**src/rtl/fpu_sequencer.sv**
```systemverilog
// fpu_sequencer: operand sequencer and result capture around a free-running FPU core.
//
// Operand pairs are taken in over a valid/ready handshake and buffered in a
// DEPTH-entry FIFO. Each pair is driven onto the FPU inputs and held for
// HOLD_CYCLES cycles, which covers two worst-case FPU computations. At the end
// of the hold, the FPU result and status are registered and presented
// downstream over a valid/ready handshake.
//
// Parameters:
//   DEPTH        operand FIFO entries (power of two, >= 2)
//   HOLD_CYCLES  cycles a pair is held before the result is sampled (>= 64)
//
// Ports:
//   clock100KHz            system clock
//   reset                  asynchronous active-low reset, shared with the FPU
//   in_valid/in_ready      operand handshake; in_a, in_b operand pair
//   fpu_op_a/fpu_op_b      operands driven to the FPU core
//   fpu_data/fpu_status    FPU result and status (1000 unf, 0100 ovf, 0010 inx, 0001 exact)
//   out_valid/out_ready    result handshake; out_data, out_status captured result
//   ovf_count, unf_count, inx_count
//                          saturating per-status counters of transferred results,
//                          present only when FPU_SEQ_STATS_EN is defined
//
// Optional feature macro: FPU_SEQ_STATS_EN
//
// state   | meaning
// --------+-----------------------------------------------------------
// IDLE    | waiting for a buffered pair; pops the FIFO head when present
// HOLD    | pair held on the FPU inputs while hold_cnt counts down
// PRESENT | captured result offered downstream until out_ready

module fpu_sequencer #(
    parameter int DEPTH       = 4,
    parameter int HOLD_CYCLES = 64
) (
    input  logic        clock100KHz,
    input  logic        reset,
    input  logic        in_valid,
    output logic        in_ready,
    input  logic [31:0] in_a,
    input  logic [31:0] in_b,
    output logic [31:0] fpu_op_a,
    output logic [31:0] fpu_op_b,
    input  logic [31:0] fpu_data,
    input  logic [3:0]  fpu_status,
    output logic        out_valid,
    input  logic        out_ready,
    output logic [31:0] out_data,
    output logic [3:0]  out_status
`ifdef FPU_SEQ_STATS_EN
   ,output logic [15:0] ovf_count,
    output logic [15:0] unf_count,
    output logic [15:0] inx_count
`endif
);

    localparam int            AW        = $clog2(DEPTH);
    localparam int            CW        = $clog2(HOLD_CYCLES);
    localparam logic [AW:0]   FULL_CNT  = (AW+1)'(DEPTH);
    localparam logic [CW-1:0] HOLD_LOAD = CW'(HOLD_CYCLES - 1);

    typedef enum logic [1:0] {
        IDLE    = 2'd0,
        HOLD    = 2'd1,
        PRESENT = 2'd2
    } state_t;

    state_t        state_q;
    logic [31:0]   mem_a_q [DEPTH];
    logic [31:0]   mem_b_q [DEPTH];
    logic [AW-1:0] wr_ptr_q;
    logic [AW-1:0] rd_ptr_q;
    logic [AW:0]   count_q;
    logic [AW:0]   count_d;
    logic [CW-1:0] hold_cnt_q;
    logic [31:0]   op_a_q;
    logic [31:0]   op_b_q;
    logic          out_valid_q;
    logic [31:0]   out_data_q;
    logic [3:0]    out_status_q;
    logic          push;
    logic          pop;

    // in_ready comes only from registered occupancy, never from in_valid.
    assign in_ready = (count_q != FULL_CNT);
    assign push     = in_valid && in_ready;
    assign pop      = (state_q == IDLE) && (count_q != '0);

    always_comb begin
        count_d = count_q;
        case ({push, pop})
            2'b10:   count_d = count_q + 1'b1;
            2'b01:   count_d = count_q - 1'b1;
            default: count_d = count_q;
        endcase
    end

    // Storage needs no reset; occupancy and pointers define what is valid.
    always_ff @(posedge clock100KHz) begin
        if (push) begin
            mem_a_q[wr_ptr_q] <= in_a;
            mem_b_q[wr_ptr_q] <= in_b;
        end
    end

    // Pointers wrap naturally because DEPTH is a power of two.
    always_ff @(posedge clock100KHz or negedge reset) begin
        if (!reset) begin
            wr_ptr_q <= '0;
            rd_ptr_q <= '0;
            count_q  <= '0;
        end else begin
            if (push) wr_ptr_q <= wr_ptr_q + 1'b1;
            if (pop)  rd_ptr_q <= rd_ptr_q + 1'b1;
            count_q <= count_d;
        end
    end

    always_ff @(posedge clock100KHz or negedge reset) begin
        if (!reset) begin
            state_q      <= IDLE;
            hold_cnt_q   <= '0;
            op_a_q       <= '0;
            op_b_q       <= '0;
            out_valid_q  <= 1'b0;
            out_data_q   <= '0;
            out_status_q <= '0;
        end else begin
            case (state_q)
                IDLE: begin
                    if (pop) begin
                        op_a_q     <= mem_a_q[rd_ptr_q];
                        op_b_q     <= mem_b_q[rd_ptr_q];
                        hold_cnt_q <= HOLD_LOAD;
                        state_q    <= HOLD;
                    end
                end
                HOLD: begin
                    // Capture lands HOLD_CYCLES edges after the pop edge.
                    if (hold_cnt_q == '0) begin
                        out_data_q   <= fpu_data;
                        out_status_q <= fpu_status;
                        out_valid_q  <= 1'b1;
                        state_q      <= PRESENT;
                    end else begin
                        hold_cnt_q <= hold_cnt_q - 1'b1;
                    end
                end
                PRESENT: begin
                    if (out_ready) begin
                        out_valid_q <= 1'b0;
                        state_q     <= IDLE;
                    end
                end
                default: state_q <= IDLE;
            endcase
        end
    end

    assign fpu_op_a   = op_a_q;
    assign fpu_op_b   = op_b_q;
    assign out_valid  = out_valid_q;
    assign out_data   = out_data_q;
    assign out_status = out_status_q;

`ifdef FPU_SEQ_STATS_EN
    localparam logic [15:0] CNT_MAX = 16'hFFFF;

    logic [15:0] ovf_cnt_q;
    logic [15:0] unf_cnt_q;
    logic [15:0] inx_cnt_q;
    logic        xfer;

    assign xfer = out_valid_q && out_ready;

    always_ff @(posedge clock100KHz or negedge reset) begin
        if (!reset) begin
            ovf_cnt_q <= '0;
            unf_cnt_q <= '0;
            inx_cnt_q <= '0;
        end else if (xfer) begin
            case (out_status_q)
                4'b0100: if (ovf_cnt_q != CNT_MAX) ovf_cnt_q <= ovf_cnt_q + 1'b1;
                4'b1000: if (unf_cnt_q != CNT_MAX) unf_cnt_q <= unf_cnt_q + 1'b1;
                4'b0010: if (inx_cnt_q != CNT_MAX) inx_cnt_q <= inx_cnt_q + 1'b1;
                default: ;
            endcase
        end
    end

    assign ovf_count = ovf_cnt_q;
    assign unf_count = unf_cnt_q;
    assign inx_count = inx_cnt_q;
`endif

endmodule
```
**config.mk**
```make
export PLATFORM = asap7
export DESIGN_NAME = fpu_sequencer
export DESIGN_NICKNAME = d
export VERILOG_FILES = /design/src/rtl/fpu_sequencer.sv
export SDC_FILE = /design/constraint.sdc
export NUM_CORES = 1
export LEC_CHECK = 0
export BUFFER_PORTS_ARGS = -buffer_cell BUFx2_ASAP7_75t_R
export CAP_MARGIN = 5
export CORE_UTILIZATION = 34
export CORNER = TC
export CTS_CLUSTER_SIZE = 20
export DETAILED_ROUTE_END_ITERATION = 10
export PLACE_DENSITY_LB_ADDON = 0.08
export SETUP_SLACK_MARGIN = 50.0
export SLEW_MARGIN = 20
export SYNTH_ARGS = -nofsm -noshare
export SYNTH_HDL_FRONTEND = slang
export SYNTH_SLANG_ARGS = --single-unit
```
**constraint.sdc**
```tcl
# times in ps, capacitances in fF
create_clock -name clock100KHz -period 235 [get_ports clock100KHz]
set_input_delay 23.5 -clock clock100KHz [delete_from_list [all_inputs] [get_ports clock100KHz]]
set_output_delay 23.5 -clock clock100KHz [all_outputs]
set_load 2 [all_outputs]
```
==> results of run 1 <==
[layer usage]
| layer | up-vias | share of wire [%] | track usage, % |
|---|---|---|---|
| M5 | 0 | 2.4 | 1.48 |
| M3 | 831 | 50 | 21.0 |
| M4 | 149 | 6.0 | 1.49 |
| M2 | 11200 | 42 | 23.9 |
| M7 | - | 0 | 0 |
| M1 | 7615 | - | - |
| M6 | 0 | 0 | 0 |
[worst max-delay path by stage]
stage                          start              to  cells after the start
final                     count_q[0]  mem_a_q[2][26]                      8
after global routing      count_q[0]        in_ready                      5
after CTS                 count_q[0]        in_ready                      5
after detailed placement  count_q[1]  mem_a_q[2][15]                      5
after global placement    count_q[1]  mem_a_q[2][18]                      5
after floorplan           count_q[0]   mem_a_q[2][0]                      6
[worst max-delay path: cells and delay by family (launching register included)]
kind	cells	cell delay, ps
simple gates	2	29
compound gates	2	63
flops	1	64
buf+inv	4	100
[cell usage after synthesis, types with 13 or more instances]
library cell / instances / area share [%]
BUFx2_ASAP7_75t_R: 45 / 1.3
AO21x2_ASAP7_75t_R: 117 / 4.8
DFFHQNx1_ASAP7_75t_R: 256 / 30
AOI21x1_ASAP7_75t_R: 68 / 3.2
BUFx6f_ASAP7_75t_R: 37 / 2.2
OR3x1_ASAP7_75t_R: 68 / 2.4
BUFx12f_ASAP7_75t_R: 13 / 1.4
NAND2x1_ASAP7_75t_R: 169 / 6.0
DFFASRHQNx1_ASAP7_75t_R: 116 / 18
AO21x1_ASAP7_75t_R: 144 / 5.1
OA211x2_ASAP7_75t_R: 133 / 6.3
NOR2x1_ASAP7_75t_R: 130 / 4.6
BUFx3_ASAP7_75t_R: 24 / 0.85
INVx1_ASAP7_75t_R: 243 / 4.3
AND3x1_ASAP7_75t_R: 69 / 2.4
BUFx4f_ASAP7_75t_R: 20 / 0.95
OA21x2_ASAP7_75t_R: 106 / 4.4
[metrics by stage]
stage               power, mW  setup WS, ps
floorplan                6.11         -7.77
CTS                      8.44         -46.8
finish                   8.53         -44.8
global route             8.79         -59.0
detailed placement       6.30         -17.9
global placement         6.28         -17.1
[cell families (layout without fill, tap and decap cells)]
| family | Yosys count | after routing | share of synthesized area [%] |
|---|---|---|---|
| xor+xnor | 5 | 5 | 0.331 |
| simple gates | 456 | 458 | 16.4 |
| flops | 372 | 372 | 48.1 |
| buf+inv | 383 | 1213 | 11.0 |
| other cells | 1 | 116 | 0.0177 |
| compound gates | 574 | 574 | 24.1 |
[power by group]
group	internal, mW	total (mW)	leakage, nW	switching [mW]
registers	2.97	3.54	80.0	0.568
logic	2.11	3.59	310	1.49
clock network	0.710	1.39	12.8	0.684
[layout make-up]
cell class	count	area, µm²	share of cell area, %
Sequential cell	372	119	32.7
Clock inverter	6	0.525	0.145
Timing Repair Buffer	928	99.8	27.5
Clock buffer	36	8.08	2.23
Tie cell	116	5.07	1.40
Multi-Input combinational cell	1037	112	30.9
Tap cell	248	7.23	2.00
Inverter	243	10.8	2.99
[timing repair]
| item | CTS | global route |
|---|---|---|
| endpoints found under the hold margin | 413 | 2 |
| pin swaps | 94 | 37 |
| setup endpoints to repair | 473 | 474 |
| gates cloned | 65 | 14 |
| resized for setup | 371 | 83 |
| setup buffers | 121 | 38 |
| hold buffers | 367 | 2 |
[flip-flops by register name (all words and copies together), names as in the netlist, 3 cells and up]
signal,flops
count_q,3
fpu_op_a,32
fpu_op_b,32
hold_cnt_q,6
mem_a_q,128
mem_b_q,128
out_data,32
out_status,4
[placed cells by master, fill, tap and decap left out, types with 6 or more instances in the layout]
cell type	n
INVx1_ASAP7_75t_R	233
OR3x1_ASAP7_75t_R	68
NOR2x2_ASAP7_75t_R	126
OA211x2_ASAP7_75t_R	133
AO21x1_ASAP7_75t_R	144
TIEHIx1_ASAP7_75t_R	116
NAND2x1_ASAP7_75t_R	122
AO21x2_ASAP7_75t_R	117
INVx2_ASAP7_75t_R	9
DFFHQNx1_ASAP7_75t_R	256
DFFASRHQNx1_ASAP7_75t_R	116
OA21x2_ASAP7_75t_R	106
BUFx6f_ASAP7_75t_R	79
BUFx4_ASAP7_75t_R	8
BUFx4f_ASAP7_75t_R	20
BUFx2_ASAP7_75t_R	479
AOI21x1_ASAP7_75t_R	68
BUFx3_ASAP7_75t_R	244
AND3x1_ASAP7_75t_R	67
BUFx12f_ASAP7_75t_R	100
NAND2x2_ASAP7_75t_R	49
BUFx16f_ASAP7_75t_R	27
AND2x4_ASAP7_75t_R	6
==> impl_metrics.tcl, run 1 <==
set metrics [dict create \
    status "finished with violations" \
    violations "setup timing" \
    unique_masters_post_synth 33 \
    rows 99 \
    wl_m4_um 426 \
    worst_hold_slack_ps 4.51 \
    postRouteAntennaNets 0 \
    worstHoldEndpoint "mem_a_q[3][5]" \
    max_freq_mhz 3570 \
    drcViolationCount 0 \
    critical_path.cell_chain "BUFx3, NAND2x2, OA211x2, BUFx6f, NAND2x2, BUFx6f, BUFx6f, AO21x2" \
    fill_cells 3572 \
    clock-skew-final_ps 11.1 \
    flow.area_growth_from_synthesis_pct 46.8 \
    m3RoutedLength_mm 3.56 \
    floorplan.die_area_um2 838 \
    final-max-slew-violation-count 0 \
    worst_ep_arrival_time_ps 356 \
    cts_tree "done" \
    layoutNonFillerInstCount 2986 \
    grt.overflow.total 0 \
    dr_total_vias 19800 \
    drt_first_pass_iters 4 \
    timing.max_slew.rel_slack_pct 54.6 \
    post_synth_inst_count 1791 \
    total_wirelength_mm 7.16 \
    worstMarginPinSlew_ps 145 \
    floorplan.io_pins 206 \
    place.gp.congestion 0.532 \
    post_route_cells_drive_above_1_share_pct 55.9 \
    placedInstanceArea_um2 281 \
    required_time_reported_for_the_critical_path_endpoint_ps 312 \
    final_min_period_over_clock_period_pct 119 \
    post_synth_instance_area_um2 247 \
    cts_root_buffer "BUFx8_ASAP7_75t_R" \
    wl_per_cell_um 2.40 \
    grt_first_pass_wirelength_mm 10.4 \
    post_layout_inst_area_um2 362 \
    routed_via_density 6.64 \
    final_util_pct 50.4 \
    dp_hpwl_mm 3.87 \
    dieHeight_um 28.9 \
    route.layer.m2.wl_mm 3.00 \
    grt_pass1_vias 18300 \
    cts-htree-levels 1 \
    cts_inserted_buffers 23 \
    initial_drc_count 368 \
    cp_slowest_stage_delay_ps 64 \
    maximum_number_of_pins_on_one_net_before_global_route_repair 39 \
    vdd.ir_drop.worst_uv 11600 \
    clock_pin_transition_on_the_worst_setup_and_hold_timing_paths_ps 16 \
    yosys_warnings 1 \
    fin_crit_ps 280 \
    antenna-diode-count 0 \
    holdCritPathClass "in2reg" \
    worstSetupStartpointType "flip-flop" \
    grt.total_usage_pct 9.88 \
    timing.critical_path.slowest_stage_cell "DFFASRHQNx1_ASAP7_75t_R" \
    final.setup.tns_ps -11039 \
    floorplan_die_width_um 28.9 \
    cap_violations 0 \
    critical_path.reg2reg.startpoint "count_q[0]" \
    synth_seq_area_share_pct 48.1 \
    num-nets-final 2825 \
    hold_path.startpoint "in_a[5]" \
    critical_path.reg2reg.endpoint "mem_a_q[2][26]" \
    synth_flop_cell "DFFHQNx1_ASAP7_75t_R" \
    pwr_density_cell_nw_per_um2 23500 \
    placement.io_buffers 205 \
    setup_violations 367 \
    rsz0062_at_grt "yes" \
    synthesis.area_per_instance_um2 0.138 \
    worstHoldPathCells 5 \
    initial_utilization_pct 34.3 \
    critical_path_class "reg2reg" \
    asyncSetResetFlopFracSynth_pct 31.2 \
    critical_path_peak_fanout 6 \
    worst_setup_path_end_kind "flip-flop" \
    maximum_number_of_buffers_from_clock_root_to_sink 3 \
    reg2reg_setup_slack_ps -45 \
    reg2reg_depth 8 \
    cts_sinks 372 \
    critical_path.most_common_cell "BUFx6f_ASAP7_75t_R" \
    numPlacedInstances 2337 \
    core_um2 719 \
    timing.final.ws_setup_ps -44.8 \
    final-hold-violation-count 0 \
    clkLatencyLatePin_ps 97 \
    synth-seq-cells 372 \
    total_leakage_power_nw 403 \
]
No activity file was read; power rests on OpenSTA's default activity.
==> run 2, diff against run 1 <==
--- a/config.mk
+++ b/config.mk
@@ -11,7 +11,8 @@
 export CORNER = TC
 export CTS_CLUSTER_SIZE = 20
 export DETAILED_ROUTE_END_ITERATION = 10
-export PLACE_DENSITY_LB_ADDON = 0.08
+export MAX_ROUTING_LAYER = M5
+export PLACE_DENSITY = 0.56
 export SETUP_SLACK_MARGIN = 50.0
 export SLEW_MARGIN = 20
 export SYNTH_ARGS = -nofsm -noshare
==> run 2 against run 1 <==
Effect of this change: die area is the same; cell area shrank 3.0%; wire length shrank 5.6%; critical path depth is the same; critical path type unchanged; the run still ends with setup timing unresolved; highest routed layer unchanged; critical endpoint is now fpu_op_b[24]; worst hold slack lost 0.52 ps.
==> impl_metrics.tcl, run 2 (synthesis gave the netlist of run 1 again) <==
set metrics [dict create \
    status "finished with violations" \
    violations "setup timing" \
    worst_setup_path_end_kind "flip-flop" \
    worstHoldPathCells 5 \
    final-hold-violation-count 0 \
    comb_power_share_pct 41.3 \
    maximum_number_of_buffers_from_clock_root_to_sink 3 \
    clock_pin_transition_on_the_worst_setup_and_hold_timing_paths_ps 17 \
    postRouteAntennaNets 0 \
    critical_path_peak_fanout 7 \
    setup_violations 369 \
    core_um2 719 \
    drcViolationCount 0 \
    final_util_pct 48.9 \
    cts_sinks 372 \
    holdCritPathClass "in2reg" \
    cts_inserted_buffers 23 \
    floorplan.die_area_um2 838 \
    cts_root_buffer "BUFx8_ASAP7_75t_R" \
    critical_path.reg2reg.startpoint "count_q[1]" \
    vdd.ir_drop.worst_uv 9450 \
    numPlacedInstances 2347 \
    timing.final.ws_setup_ps -47.0 \
    final-max-slew-violation-count 0 \
    worst_hold_slack_ps 3.99 \
    max_freq_mhz 3550 \
    routed_via_density 6.63 \
    grt_first_pass_wirelength_mm 9.71 \
    total_power_mw 8.39 \
    maximum_number_of_pins_on_one_net_before_global_route_repair 38 \
    dr_total_vias 19400 \
    dp_hpwl_mm 3.88 \
    power_report.internal_total_mw 5.70 \
    wl_per_cell_um 2.31 \
    post_route_cells_drive_above_1_share_pct 55.0 \
    worstSetupStartpointType "flip-flop" \
    cts-htree-levels 1 \
    dieHeight_um 28.9 \
    fill_cells 3398 \
    pwr_density_cell_nw_per_um2 23900 \
    reg2reg_setup_slack_ps -47 \
    placement.io_buffers 205 \
    drt_first_pass_iters 3 \
    reg2reg_depth 8 \
    worst_ep_arrival_time_ps 357 \
    cap_violations 0 \
    power.clock.fraction_pct 16.5 \
    timing.critical_path.slowest_stage_cell "DFFASRHQNx1_ASAP7_75t_R" \
    floorplan_die_width_um 28.9 \
    floorplan.io_pins 206 \
    num-nets-final 2763 \
    p_sw_mw 2.69 \
    grt_pass1_vias 17700 \
    final.setup.tns_ps -10510 \
    final_min_period_over_clock_period_pct 120 \
    layout_commonest_cell "BUFx2_ASAP7_75t_R" \
    seqPwrFrac_pct 42.2 \
    biggest_registers_after_layout "mem_a_q (128), mem_b_q (128)" \
    clkLatencyLatePin_ps 97 \
    timing.max_slew.rel_slack_pct 47.5 \
    worstMarginPinSlew_ps 168 \
    total_leakage_power_nw 374 \
    flow.area_growth_from_synthesis_pct 42.4 \
    mostFrequentLayoutCells "477 x BUFx2_ASAP7_75t_R, 256 x DFFHQNx1_ASAP7_75t_R, 222 x INVx1_ASAP7_75t_R" \
    initial_utilization_pct 34.3 \
    fin_crit_ps 282 \
    clock-skew-final_ps 10.3 \
    total_wirelength_mm 6.76 \
    critical_path.cell_chain "BUFx3, BUFx3, BUFx6f, NAND3x2, AND3x4, BUFx6f, BUFx12f, OA21x2" \
    place.gp.congestion 0.593 \
    seq_area_um2 119 \
    rows 99 \
    layoutNonFillerInstCount 2923 \
    grt.overflow.total 0 \
    multiInputGateArea_um2 112 \
    rsz0062_at_grt "yes" \
    cp_slowest_stage_delay_ps 64 \
    worstHoldEndpoint "mem_a_q[1][10]" \
    cts_tree "done" \
    antenna-diode-count 0 \
    critical_path.reg2reg.endpoint "fpu_op_b[24]" \
    critical_path_class "reg2reg" \
    grt.total_usage_pct 11.8 \
    required_time_reported_for_the_critical_path_endpoint_ps 310 \
    power.switching_fraction_pct 32.1 \
    initial_drc_count 393 \
    hold_path.startpoint "in_a[10]" \
]
## run 2: changes by cell type in the layout (fill, tap and decap cells not counted), sizes merged
cell | previous run | this run
AND3 | 70 | 71
BUF | 964 | 901
CKINVDC | 0 | 1
INV | 249 | 247
## run 2: area by class of cell
class                           instances  share of cell area, %
Clock buffer                           36                   2.30
Tie cell                              116                   1.44
Sequential cell                       372                   33.8
Timing Repair Buffer                  865                   25.4
Inverter                              243                   3.11
Multi-Input combinational cell       1038                   31.8
Tap cell                              248                   2.06
Clock inverter                          5                  0.191
## run 2: critical path, delay by kind of cell (launching register included)
| kind | cells | cell delay (ps) |
|---|---|---|
| flip-flops | 1 | 64 |
| AND/OR/NAND/NOR | 2 | 64 |
| AO/OA/AOI/OAI | 1 | 21 |
| buffers and inverters | 5 | 102 |
## run 2: per-stage QoR
stage	worst slack (ps)	instance area, µm²
final	-47.0	351
after global routing	-53.9	351
after CTS	-48.8	332
after detailed placement	-16.0	283
after global placement	-14.8	283
after floorplan	-7.77	265
## run 2: routing by layer
| layer | global-route usage (%) | wire, µm | vias to the layer above |
|---|---|---|---|
| M1 | - | - | 7492 |
| M2 | 20.5 | 2640 | 10900 |
| M3 | 20.2 | 3520 | 844 |
| M4 | 1.38 | 414 | 165 |
| M5 | 1.57 | 186 | 0 |
| M6 | - | 0 | 0 |
| M7 | - | 0 | - |
## run 2: power by group through the flow
stage / combinational [mW] / sequential, mW / clock, mW
final: 3.47 / 3.54 / 1.39
after global routing: 3.62 / 3.57 / 1.46
after CTS: 3.19 / 3.53 / 1.40
after detailed placement: 2.74 / 3.59 / 0
after global placement: 2.72 / 3.58 / 0
after floorplan: 2.57 / 3.54 / 0
## run 2: timing repair
item,CTS,global route
setup buffers,22,88
setup endpoints to repair,473,473
endpoints found under the hold margin,394,0
gates cloned,38,20
hold buffers,367,0
pin swaps,49,59
gates resized for setup,128,258
## run 2: how the worst max path moves through the flow
stage / to / slack, ps / cells after the start / from
final: fpu_op_b[24] / -47 / 8 / count_q[1]
after global routing: in_ready / -54 / 5 / count_q[1]
after floorplan: mem_a_q[2][0] / -8 / 6 / count_q[0]
after global placement: fpu_op_b[9] / -15 / 6 / count_q[1]
after CTS: in_ready / -49 / 5 / count_q[1]
after detailed placement: fpu_op_b[27] / -16 / 5 / count_q[0]
==> run 3, diff against run 2 <==
--- a/config.mk
+++ b/config.mk
@@ -7,13 +7,13 @@
 export LEC_CHECK = 0
 export BUFFER_PORTS_ARGS = -buffer_cell BUFx2_ASAP7_75t_R
 export CAP_MARGIN = 5
-export CORE_UTILIZATION = 34
+export CORE_UTILIZATION = 54
 export CORNER = TC
 export CTS_CLUSTER_SIZE = 20
 export DETAILED_ROUTE_END_ITERATION = 10
 export MAX_ROUTING_LAYER = M5
-export PLACE_DENSITY = 0.56
-export SETUP_SLACK_MARGIN = 50.0
+export PLACE_DENSITY = 0.8
+export SETUP_SLACK_MARGIN = 5.0
 export SLEW_MARGIN = 20
 export SYNTH_ARGS = -nofsm -noshare
 export SYNTH_HDL_FRONTEND = slang
==> run 3 against run 2 <==
Effect of this change: the run still ends with setup timing unresolved; flip-flop and latch count is the same; die area shrank 35%; sequential share of layout area grew 2.1 points; critical path type unchanged; largest power group unchanged.
==> impl_metrics.tcl, run 3 (synthesis gave the netlist of run 1 again) <==
set metrics [dict create \
    cp-endpoint "mem_b_q[2][8]" \
    reg2reg_depth 8 \
    p_sw_mw 2.70 \
    rows 78 \
    final-hold-violation-count 0 \
    seqPwrFrac_pct 42.4 \
    final-max-slew-violation-count 0 \
    placement.io_buffers 205 \
    floorplan.io_pins 206 \
    antenna-diode-count 0 \
    worstMarginPinSlew_ps 149 \
    violations "setup timing" \
    dr_total_vias 19800 \
    mostFrequentLayoutCells "526 x BUFx2_ASAP7_75t_R, 256 x DFFHQNx1_ASAP7_75t_R, 240 x INVx1_ASAP7_75t_R" \
    biggest_registers_after_layout "mem_a_q (128), mem_b_q (128)" \
    worst_setup_path_end_kind "flip-flop" \
    critical_path_peak_fanout 7 \
    initial_drc_count 483 \
    comb_power_share_pct 41.5 \
    postRouteAntennaNets 0 \
    worst_hold_slack_ps 3.75 \
    cap_violations 0 \
    post_route_cells_drive_above_1_share_pct 50.1 \
    final_util_pct 73.6 \
    floorplan.die_area_um2 546 \
    required_time_reported_for_the_critical_path_endpoint_ps 311 \
    rsz0062_at_grt "yes" \
    core_um2 449 \
    critical_path_class "reg2reg" \
    timing.final.ws_setup_ps -40.6 \
    worst_ep_arrival_time_ps 352 \
    cts_sinks 372 \
    drt_first_pass_iters 5 \
    grt.total_usage_pct 17.7 \
    flow.area_growth_from_synthesis_pct 33.9 \
    cts-htree-levels 1 \
    critical_path.startpoint "count_q[1]" \
    setup_violations 358 \
    num-nets-final 2607 \
    grt.overflow.total 0 \
    pwr_density_cell_nw_per_um2 25300 \
    floorplan_die_width_um 23.4 \
    final_min_period_over_clock_period_pct 117 \
    maximum_number_of_buffers_from_clock_root_to_sink 3 \
    cts_tree "done" \
    clock_pin_transition_on_the_worst_setup_and_hold_timing_paths_ps 19 \
    drcViolationCount 0 \
    layout_commonest_cell "BUFx2_ASAP7_75t_R" \
    initial_utilization_pct 54.9 \
    fin_crit_ps 276 \
    grt_pass1_vias 18100 \
    critical_path.reg2reg.startpoint "count_q[1]" \
    wl_per_cell_um 2.48 \
    critical_path.reg2reg.endpoint "mem_b_q[2][8]" \
    power.clock.fraction_pct 16.2 \
    total_leakage_power_nw 336 \
    final.setup.tns_ps -8928 \
    grt_first_pass_wirelength_mm 9.75 \
    worstSetupStartpointType "flip-flop" \
    routed_via_density 7.40 \
    cts_inserted_buffers 22 \
    status "finished with violations" \
    dp_hpwl_mm 3.43 \
    cts_root_buffer "BUFx8_ASAP7_75t_R" \
    timing.max_slew.rel_slack_pct 53.4 \
    total_power_mw 8.35 \
    dieHeight_um 23.4 \
    power_report.internal_total_mw 5.65 \
    place.gp.congestion 0.593 \
    clkLatencyLatePin_ps 94 \
    holdCritPathClass "in2reg" \
    reg2reg_setup_slack_ps -41 \
    maximum_number_of_pins_on_one_net_before_global_route_repair 40 \
    total_wirelength_mm 6.65 \
    max_freq_mhz 3630 \
    vdd.ir_drop.worst_uv 11900 \
    power.switching_fraction_pct 32.4 \
    clock-skew-final_ps 10.5 \
]
## run 3: cell count changes in the layout (fill, tap and decap cells not counted), moves of 3 or more
cell	change
BUFx4f_ASAP7_75t_R	-3
INVx1_ASAP7_75t_R	+18
NOR2x1_ASAP7_75t_R	+15
INVx2_ASAP7_75t_R	-19
BUFx6f_ASAP7_75t_R	-39
BUFx2_ASAP7_75t_R	+49
NOR2x2_ASAP7_75t_R	-15
BUFx3_ASAP7_75t_R	-166
NAND2x2_ASAP7_75t_R	-18
NAND2x1_ASAP7_75t_R	+18
BUFx12f_ASAP7_75t_R	+10
## run 3: cell type report
cell class / instances / area, µm²
fillers: 1732 / 119
flip-flops and latches: 372 / 119
multi-input cells: 1036 / 109
repair buffers: 712 / 74.0
inverters: 243 / 10.7
clock buffers: 39 / 8.19
tie cells: 116 / 5.07
well taps: 156 / 4.55
clock inverters: 1 / 0.0729
## run 3: stage by stage
step / cell area [µm²] / instances / setup slack [ps]
after floorplan: 257 / 1906 / -7.90
after global placement: 270 / 2226 / -14.1
after detailed placement: 270 / 2226 / -20.3
after CTS: 323 / 2659 / -38.0
after global routing: 330 / 2675 / -46.0
final: 330 / 2675 / -40.6
## run 3: worst min-delay path by stage
stage	startpoint	endpoint	slack, ps	depth (start not counted)
detailed placement	reset	fpu_op_a[17]	27	1
finish	fpu_data[31]	out_data[31]	4	5
CTS	fpu_data[4]	out_data[4]	0.6	5
global placement	reset	fpu_op_a[17]	28	1
global route	fpu_data[10]	out_data[10]	1	5
floorplan	reset	count_q[0]	2	0
## run 3: timing repair
action                     in CTS  in global routing
setup endpoints to repair     360                383
gates resized for setup       233                105
hold endpoints to repair      413                  0
cloned                         54                  9
hold buffers                  309                  0
setup buffers                  30                 19
pin swaps                      87                 50
## run 3: worst max-delay path, cell delays in order, from the launching register on
cell and delay, ps:
DFFASRHQNx1_ASAP7_75t_R 65, BUFx3_ASAP7_75t_R 28, NAND2x2_ASAP7_75t_R 17, OA211x2_ASAP7_75t_R 35, BUFx3_ASAP7_75t_R 22, BUFx12f_ASAP7_75t_R 21, BUFx6f_ASAP7_75t_R 22, AND3x1_ASAP7_75t_R 27
AO21x2_ASAP7_75t_R 19
## run 3: metal layers
layer / track usage (%) / share of wire, % / vias to the layer above / routed length, µm
M7: - / 0 / - / 0
M6: - / 0 / 0 / 0
M5: 2.50 / 2.8 / 0 / 186
M4: 2.51 / 13 / 180 / 843
M3: 29.9 / 52 / 1658 / 3460
M2: 30.8 / 32 / 10800 / 2160
M1: - / - / 7177 / -
## run 3: power groups by stage
stage               Combinational [mW]  Sequential, mW  Clock [mW]
floorplan                         2.43            3.49           0
global route                      3.58            3.57        1.40
finish                            3.46            3.54        1.35
global placement                  2.54            3.53           0
CTS                               3.26            3.51        1.34
detailed placement                2.57            3.54           0
